### config.mk
export PLATFORM = asap7
export DESIGN_NAME = bus_arbiter_2to1
export DESIGN_NICKNAME = d
export VERILOG_FILES = /design/src/rtl/arb_pkg.sv /design/src/rtl/bus_arbiter_2to1_mux.sv /design/src/rtl/bus_arbiter_2to1.sv
export SDC_FILE = /design/constraint.sdc
export NUM_CORES = 1
export LEC_CHECK = 0
export ABC_AREA = 1
export BUFFER_PORTS_ARGS = -buffer_cell BUFx3_ASAP7_75t_R
export CORE_MARGIN = 0.75
export CORE_UTILIZATION = 32
export CORNER = TC
export CTS_CLUSTER_SIZE = 14
export DETAILED_ROUTE_END_ITERATION = 10
export PLACE_DENSITY = 0.87
export REMOVE_ABC_BUFFERS = 1
export SYNTH_ARGS = -nofsm -noshare
export SYNTH_HDL_FRONTEND = slang
export SYNTH_SLANG_ARGS = --single-unit
### constraint.sdc
# times in ps, capacitances in fF
create_clock -name clk -period 185 [get_ports clk]
set_clock_uncertainty 10 [all_clocks]
set_input_delay 27.75 -clock clk [delete_from_list [all_inputs] [get_ports clk]]
set_output_delay 27.75 -clock clk [all_outputs]
set_load 0.5 [all_outputs]
### src/rtl/arb_pkg.sv
// Shared types and constants for the 2:1 bus arbiter.
// Holds the FSM state encoding, the requester-side type used for the
// round-robin pointer and the idle arbitration helper.
package arb_pkg;

  // Arbiter FSM states. Values are fixed so debug taps can decode them.
  typedef enum logic [1:0] {
    IDLE  = 2'd0,
    GNT_X = 2'd1,
    GNT_Y = 2'd2
  } arb_state_t;

  // Which requester was granted most recently (round-robin pointer).
  typedef enum logic {
    SIDE_Y = 1'b0,
    SIDE_X = 1'b1
  } side_t;

  localparam int BUS_W = 16;

  // Decision taken from IDLE: a lone requester wins outright, a tie goes to
  // the side that was not served last, and no request keeps the bus idle.
  function automatic arb_state_t pick_idle(input logic  rx,
                                           input logic  ry,
                                           input side_t last);
    arb_state_t nxt;
    nxt = IDLE;
    if (rx && ry) begin
      nxt = (last == SIDE_X) ? GNT_Y : GNT_X;
    end else if (rx) begin
      nxt = GNT_X;
    end else if (ry) begin
      nxt = GNT_Y;
    end
    return nxt;
  endfunction

endpackage : arb_pkg

### src/rtl/bus_arbiter_2to1_mux.sv
// 2:1 datapath mux feeding the shared bus.
// s = 1 selects x, s = 0 selects y. Purely combinational.
module bus_arbiter_2to1_mux
  import arb_pkg::*;
#(
  parameter int WIDTH = BUS_W
) (
  input  logic             s,
  input  logic [WIDTH-1:0] x,
  input  logic [WIDTH-1:0] y,
  output logic [WIDTH-1:0] m
);

  // Select the granted requester's payload.
  assign m = s ? x : y;

endmodule : bus_arbiter_2to1_mux

### src/rtl/bus_arbiter_2to1.sv
// Round-robin arbiter sharing one bus between requesters X and Y.
//
// Optional feature, compile macro ARB_HOLD_TIMEOUT_EN:
//   defined   - an owner is forced off the bus after MAX_HOLD grant cycles
//               when the other side is waiting.
//   undefined - no hold counter; an owner keeps the bus until it drops its
//               request.
//
// Handshake: a requester raises req_* and holds it (with stable data) for the
// whole transfer. A request sampled at edge N yields grant_* after edge N+1's
// predecessor, i.e. the grant is visible from the very next clock edge, and
// the grant lasts as long as the request stays high (subject to the timeout).
// bus_valid qualifies bus; bus carries the data of the granted side.
module bus_arbiter_2to1
  import arb_pkg::*;
#(
  parameter int WIDTH    = BUS_W,
  parameter int MAX_HOLD = 8
) (
  input  logic             clk,
  input  logic             rst,
  input  logic             req_x,
  input  logic             req_y,
  input  logic [WIDTH-1:0] x_data,
  input  logic [WIDTH-1:0] y_data,
  output logic             grant_x,
  output logic             grant_y,
  output logic             sel,
  output logic [WIDTH-1:0] bus,
  output logic             bus_valid,
  output logic [1:0]       dbg_state
);

  // MAX_HOLD must allow at least one grant cycle.
  if (MAX_HOLD < 1) begin : g_bad_max_hold
    $error("bus_arbiter_2to1: MAX_HOLD must be >= 1");
  end

  arb_state_t state;
  arb_state_t state_next;
  side_t      last_served;
  logic       entering;
  logic       hold_expired;

`ifdef ARB_HOLD_TIMEOUT_EN
  localparam int CNT_W = $clog2(MAX_HOLD + 1);
  localparam logic [CNT_W-1:0] HOLD_LAST = CNT_W'(MAX_HOLD - 1);
  localparam logic [CNT_W-1:0] HOLD_MAX  = CNT_W'(MAX_HOLD);

  logic [CNT_W-1:0] hold_cnt;

  // The counter saturates at MAX_HOLD when nobody is waiting, so the limit is
  // treated as reached from MAX_HOLD-1 upward; a late competing request still
  // forces the hand-over instead of being starved.
  assign hold_expired = (hold_cnt >= HOLD_LAST);

  // Count consecutive cycles of the current grant; restart on each new grant.
  always_ff @(posedge clk) begin
    if (rst) begin
      hold_cnt <= '0;
    end else if (entering) begin
      hold_cnt <= '0;
    end else if ((state != IDLE) && (hold_cnt != HOLD_MAX)) begin
      hold_cnt <= hold_cnt + 1'b1;
    end
  end
`else
  // Without the timeout an owner is never forced off the bus.
  assign hold_expired = 1'b0;
`endif

  // Next-state decision: idle arbitration, hold while requested, hand over
  // directly to a waiting requester without an idle bubble.
  always_comb begin
    state_next = state;
    case (state)
      IDLE: begin
        state_next = pick_idle(req_x, req_y, last_served);
      end
      GNT_X: begin
        if (!req_x) begin
          state_next = req_y ? GNT_Y : IDLE;
        end else if (req_y && hold_expired) begin
          state_next = GNT_Y;
        end
      end
      GNT_Y: begin
        if (!req_y) begin
          state_next = req_x ? GNT_X : IDLE;
        end else if (req_x && hold_expired) begin
          state_next = GNT_X;
        end
      end
      default: begin
        state_next = IDLE;
      end
    endcase
  end

  // A new grant starts whenever the next state is a grant state different
  // from the current one.
  assign entering = (state_next != state) && (state_next != IDLE);

  // State register plus the select and round-robin pointer, both of which
  // change only when a new grant begins; sel holds its value through IDLE.
  always_ff @(posedge clk) begin
    if (rst) begin
      state       <= IDLE;
      sel         <= 1'b0;
      last_served <= SIDE_Y;
    end else begin
      state <= state_next;
      if (entering) begin
        sel         <= (state_next == GNT_X);
        last_served <= (state_next == GNT_X) ? SIDE_X : SIDE_Y;
      end
    end
  end

  // Grants decode straight from the state register, so they are glitch-free
  // and mutually exclusive by construction.
  assign grant_x   = (state == GNT_X);
  assign grant_y   = (state == GNT_Y);
  assign bus_valid = grant_x | grant_y;
  assign dbg_state = state;

  bus_arbiter_2to1_mux #(
    .WIDTH (WIDTH)
  ) u_mux (
    .s (sel),
    .x (x_data),
    .y (y_data),
    .m (bus)
  );

endmodule : bus_arbiter_2to1

==> results of run 1 <==
==> cell type report <==
class / count / area (um^2) / area share (%)
multi-input combinational: 51 / 5.32 / 37.0
timing repair buffer: 71 / 6.55 / 45.5
tap: 32 / 0.933 / 6.48
clock buffer: 4 / 0.292 / 2.03
inverter: 8 / 0.423 / 2.94
sequential: 3 / 0.875 / 6.08
==> worst max-delay path, cell delays in order (launching register included) <==
cell and delay [ps]:
DFFHQNx1 66, BUFx3 32, AND2x2 21, AO21x1 21
BUFx3 17
==> metal layers <==
metal / vias up / GRT usage, % / share of wire (%)
M7: - / 0 / 0
M6: 0 / 0 / 0
M5: 0 / 5.76 / 11
M4: 33 / 4.22 / 17
M3: 65 / 16.3 / 44
M2: 396 / 12.1 / 27
M1: 351 / - / -
==> synthesized netlist by cell type <==
library cell | count | area [um^2]
AND3x4 | 1 | 0.204
NOR2x1 | 3 | 0.262
INVx1 | 6 | 0.262
AOI21x1 | 2 | 0.233
OAI21x1 | 2 | 0.233
XOR2x2 | 1 | 0.160
NAND2x2 | 1 | 0.146
NAND2x1 | 4 | 0.350
AND3x1 | 1 | 0.0875
AO21x1 | 16 | 1.40
BUFx6f | 2 | 0.292
BUFx2 | 2 | 0.146
OA21x2 | 2 | 0.204
DFFHQNx1 | 3 | 0.875
AND2x2 | 17 | 1.49
NOR2x2 | 1 | 0.146
INVx2 | 1 | 0.0583
INVx4 | 1 | 0.0875
==> worst max-delay path by stage <==
stage / start / end / slack [ps] / depth (start not counted)
3_3_place_gp: dbg_state[0] / sel / -12 / 6
5_1_grt: sel / bus[2] / -50 / 4
3_5_place_dp: dbg_state[0] / sel / -15 / 6
6_report: sel / bus[4] / -45 / 4
4_1_cts: sel / bus[14] / -44 / 4
2_1_floorplan: sel / sel / -63 / 5
==> sequential cells by signal, indices dropped and copies added, names as in the netlist <==
register,flops
dbg_state,2
sel,1
==> report_power, final <==
group,internal (mW),switching (mW),total [mW]
sequential,0.0247,0.00500,0.0297
combinational,0.109,0.0555,0.165
clock,0.0215,0.0106,0.0321
total,0.156,0.0710,0.227
==> stage by stage <==
step	hold WS (ps)	worst slack (ps)	std cells	util, %	power, mW
2_1_floorplan	12.5	-62.7	62	-	0.0981
3_3_place_gp	28.7	-11.7	161	67.2	0.179
3_5_place_dp	28.9	-14.9	161	67.2	0.181
4_1_cts	6.54	-43.9	169	72.2	0.223
5_1_grt	5.52	-50.0	169	73.4	0.237
6_report	6.39	-45.1	169	73.4	0.227
==> cell families (layout without fill, tap and decap cells) <==
kind of cell              after synthesis  count (layout)  synth area share [%]
and+or+nand+nor                        28              28                  40.4
AOI/OAI and AO/OA                      22              22                  31.2
buffers and inverters                  12              83                  12.7
DFF                                     3               3                  13.2
xor gates and xnor gates                1               1                  2.42
==> timing repair <==
| action | CTS | global route |
|---|---|---|
| setup endpoints to repair | 24 | 25 |
| hold buffers | 1 | 0 |
| pin swaps | 7 | 8 |
| resized for setup | 6 | 5 |
| setup buffers | 3 | 1 |
| hold endpoints to repair | 1 | 0 |
| cloned | 0 | 0 |
==> flow_summary_export.csv, run 1 <==
group,metric,value,unit
worst_hold_path,hp-class,"in -> reg",
worst_setup_path,critPathMaxFanout,4,
routing,wl_m4,37,um
clocking,tritoncts,"done",
pwr,powerDensity,15800,nW/um^2
timing,fin_tns_setup,-843,ps
clocking,cts_sinks,3,
yosys,ys_seq_area_share,13.2,%
worst_setup_path,worst_ep_arrival_time,192,ps
routing,antenna_left,0,
timing,setup_violations,24,
final_layout,final_nets,174,
timing,finalCriticalPeriod,230,ps
final_layout,fillers,119,
global_route,track_usage,7.78,%
routing,via_per_inst,5.00,
timing,slew_violations,0,
timing,slew_headroom,78.6,%
yosys,syn_inst,66,
routing,vias,845,
yosys,synth_seq_cells,3,
yosys,yosysWarnings,1,
outcome,violations,"setup timing",
final_layout,layout-drive-gt1-share,75.9,%
global_route,grt_pass1_wl,347,um
final_layout,synthToLayoutAreaGrowth,117,%
timing,fin_crit_sh,124,%
final_layout,final_cell_mix,"BUFx3, AO21x1, AND2x2, BUFx6f",
flow_run,max_cap_violations,0,
placement,io_buffers,57,
floorplan,dieArea,36.6,um^2
yosys,synth.distinct_cells,18,
floorplan,core_region_area,19.6,um^2
pwr,leakage,14.9,nW
timing,tightest_slew,68.3,ps
worst_setup_path,rr_worst_depth,7,
timing,rsz0062_at_grt,"true",
yosys,netlist_area,6.63,um^2
worst_setup_path,required,147,ps
placement,gp_congestion,0.520,
worst_setup_path,crit_type,"reg -> out",
placement,dp_hpwl,189,um
floorplan,initial_core_util,33.9,%
routing,post_drt_wl_per_cell,1.32,um
timing,layout_setup_ws,-45.1,ps
worst_hold_path,min_from,"rst",
timing,finalHoldViolCount,0,
floorplan,pin_count,58,
timing,fmax,4350,MHz
clocking,clockBufferDepth,2,
global_route,grt_pass1_vias,894,
clocking,path_clk_slew,10,ps
final_layout,diodes,0,
routing,drt_first_pass_iters,2,
clocking,cts_htree_levels,1,
placement,placed_area,13.2,um^2
final_layout,final_common_cell,"BUFx3",
clocking,numCtsBuffers,3,
routing,m2_length,61,um
floorplan,fp-row-count,16,
routing,first_iter_violations,13,
worst_setup_path,r2r_start,"sel",
pwr,ir_drop,4.22,mV
routing,drc,0,
worst_hold_path,min_delay_path_depth,3,
worst_setup_path,r2r_slack,-14,ps
clocking,clk_latency,35,ps
final_layout,final_cell_area,14.4,um^2
worst_hold_path,worstHoldEndpoint,"sel",
routing,wl_m3,99,um
clocking,root_buffer,"BUFx2",
worst_setup_path,rr_endpoint,"sel",
floorplan,die-width,6.05,um
global_route,grt.overflow.total,0,
floorplan,die_h,6.05,um
routing,wl,223,um
yosys,avgSynthCellArea,0.101,um^2
global_route,grt_max_degree,13,
outcome,status,"finished, violations left",
worst_setup_path,endpoint_kind,"primary output",
worst_setup_path,crit_path_start_kind,"flop",
Note: power is estimated with default switching activity, not from simulation.
==> inputs of run 2 (changes only) <==
Settings changed: CELL_PAD_IN_SITES_DETAIL_PLACEMENT set to 0, CELL_PAD_IN_SITES_GLOBAL_PLACEMENT set to 2, CORE_UTILIZATION 32 to 15, GPL_ROUTABILITY_DRIVEN set to 0, HOLD_SLACK_MARGIN set to 2.0.
==> run 2 against run 1 <==
The run still ends with setup timing unresolved; critical path depth is the same; via count down 4.9%; clock-buffer cell count unchanged; hold slack better by 2.7 ps; wire length down 2.2%; maximum frequency rose by 1.8%; critical path type unchanged.
==> flow_summary_export.csv, run 2 (same netlist as run 1, synthesis figures left out) <==
group,metric,value,unit
outcome,status,"finished, violations left",
outcome,violations,"setup timing",
routing,m2_length,75,um
worst_setup_path,worst_ep_arrival_time,188,ps
clocking,cts_htree_levels,1,
pwr,powerDensity,15100,nW/um^2
pwr,ir_drop,2.17,mV
global_route,grt_pass1_vias,865,
flow_run,max_cap_violations,0,
timing,finalHoldViolCount,0,
timing,layout_setup_ws,-41.0,ps
clocking,clockBufferDepth,2,
routing,vias,804,
floorplan,initial_core_util,15.4,%
timing,slew_violations,0,
floorplan,fp-row-count,24,
placement,io_buffers,57,
worst_setup_path,endpoint_kind,"primary output",
final_layout,layout-drive-gt1-share,74.6,%
routing,antenna_left,0,
global_route,grt_max_degree,13,
worst_setup_path,crit_type,"reg -> out",
routing,wl,218,um
worst_setup_path,crit_path_start_kind,"flop",
final_layout,diodes,0,
worst_setup_path,required,147,ps
global_route,grt_pass1_wl,362,um
routing,first_iter_violations,1,
global_route,grt.overflow.total,0,
final_layout,final_common_cell,"BUFx3",
final_layout,largest_register_ffs,2,
global_route,track_usage,4.20,%
clocking,clk_latency,34,ps
final_layout,utilization,33.8,%
routing,wl_m4,36,um
clocking,numCtsBuffers,3,
timing,fmax,4420,MHz
floorplan,pin_count,58,
routing,drc,0,
placement,placed_area,13.3,um^2
routing,drt_first_pass_iters,2,
final_layout,final_cell_mix,"BUFx3, AO21x1, AND2x2, BUFx6f",
final_layout,final_cell_area,14.5,um^2
pwr,finalPower,0.220,mW
routing,dr.max_layer_used,"M5",
clocking,path_clk_slew,9,ps
timing,rsz0062_at_grt,"true",
timing,tightest_slew,41.7,ps
clocking,cts_sinks,3,
floorplan,die-width,8.15,um
timing,setup_violations,22,
floorplan,die_h,8.15,um
worst_hold_path,hp-class,"in -> reg",
floorplan,core_region_area,43.0,um^2
floorplan,dieArea,66.4,um^2
final_layout,final_nets,171,
final_layout,fin_cells,182,
pwr,leakage,14.5,nW
placement,dp_hpwl,194,um
timing,slew_headroom,87.0,%
routing,via_per_inst,4.42,
timing,fin_crit_sh,122,%
timing,finalCriticalPeriod,226,ps
clocking,tritoncts,"done",
placement,dp_cells,173,
routing,post_drt_wl_per_cell,1.20,um
timing,holdWs,9.06,ps
routing,wl_m3,88,um
worst_setup_path,critPathMaxFanout,12,
final_layout,synthToLayoutAreaGrowth,119,%
clocking,root_buffer,"BUFx2",
==> run 2: cell count changes in the layout (fill, tap and decap cells not counted), sizes merged <==
| cell | change |
|---|---|
| BUF | -3 |
==> run 2: metrics by stage <==
step           setup slack (ps)  TNS, ps
2_1_floorplan             -62.7     -416
3_3_place_gp              -4.98    -57.0
3_5_place_dp              -8.67    -70.5
4_1_cts                   -42.6     -742
5_1_grt                   -48.1     -856
6_report                  -41.0     -701
==> run 2: path summary, 6_finish.rpt <==
kind / startpoint / endpoint / slack, ps / cells past startpoint
worst max-delay path: sel / bus[8] / -41 / 4
worst min-delay path: rst / sel / 9 / 3
worst max register to register: sel / dbg_state[0] / -14 / 5
worst min register to register: dbg_state[0] / sel / 65 / 3
==> run 2: worst max-delay path, stage by stage (launching register included) <==
cell      delay [ps]
DFFHQNx1          62
BUFx6f            30
AND2x2            22
AO21x1            22
BUFx3             17
==> run 2: repair_timing <==
action | in CTS | in global routing
hold endpoints to repair | 1 | 0
gates resized for setup | 4 | 6
pin swaps | 5 | 2
setup buffers | 3 | 1
setup endpoints to repair | 22 | 23
hold buffers | 1 | 0
==> run 2: report_power, final <==
part	leakage [nW]	total [mW]	internal, mW	switching [mW]
Sequential	0.678	0.0273	0.0247	0.00259
Combinational	13.5	0.161	0.105	0.0560
Clock	0.273	0.0311	0.0215	0.00962
==> run 2: final cells by class <==
type,count,area (um^2)
repair buffers,68,6.28
multi-input cells,51,5.26
fillers,232,28.5
clock buffers,4,0.292
inverters,8,0.423
well taps,48,1.40
flip-flops and latches,3,0.875
==> run 2: per-layer routing <==
layer	global-route usage [%]	vias up
M6	0	0
M2	8.21	363
M3	7.56	70
M1	-	345
M7	0	-
M5	2.42	0
M4	2.48	26
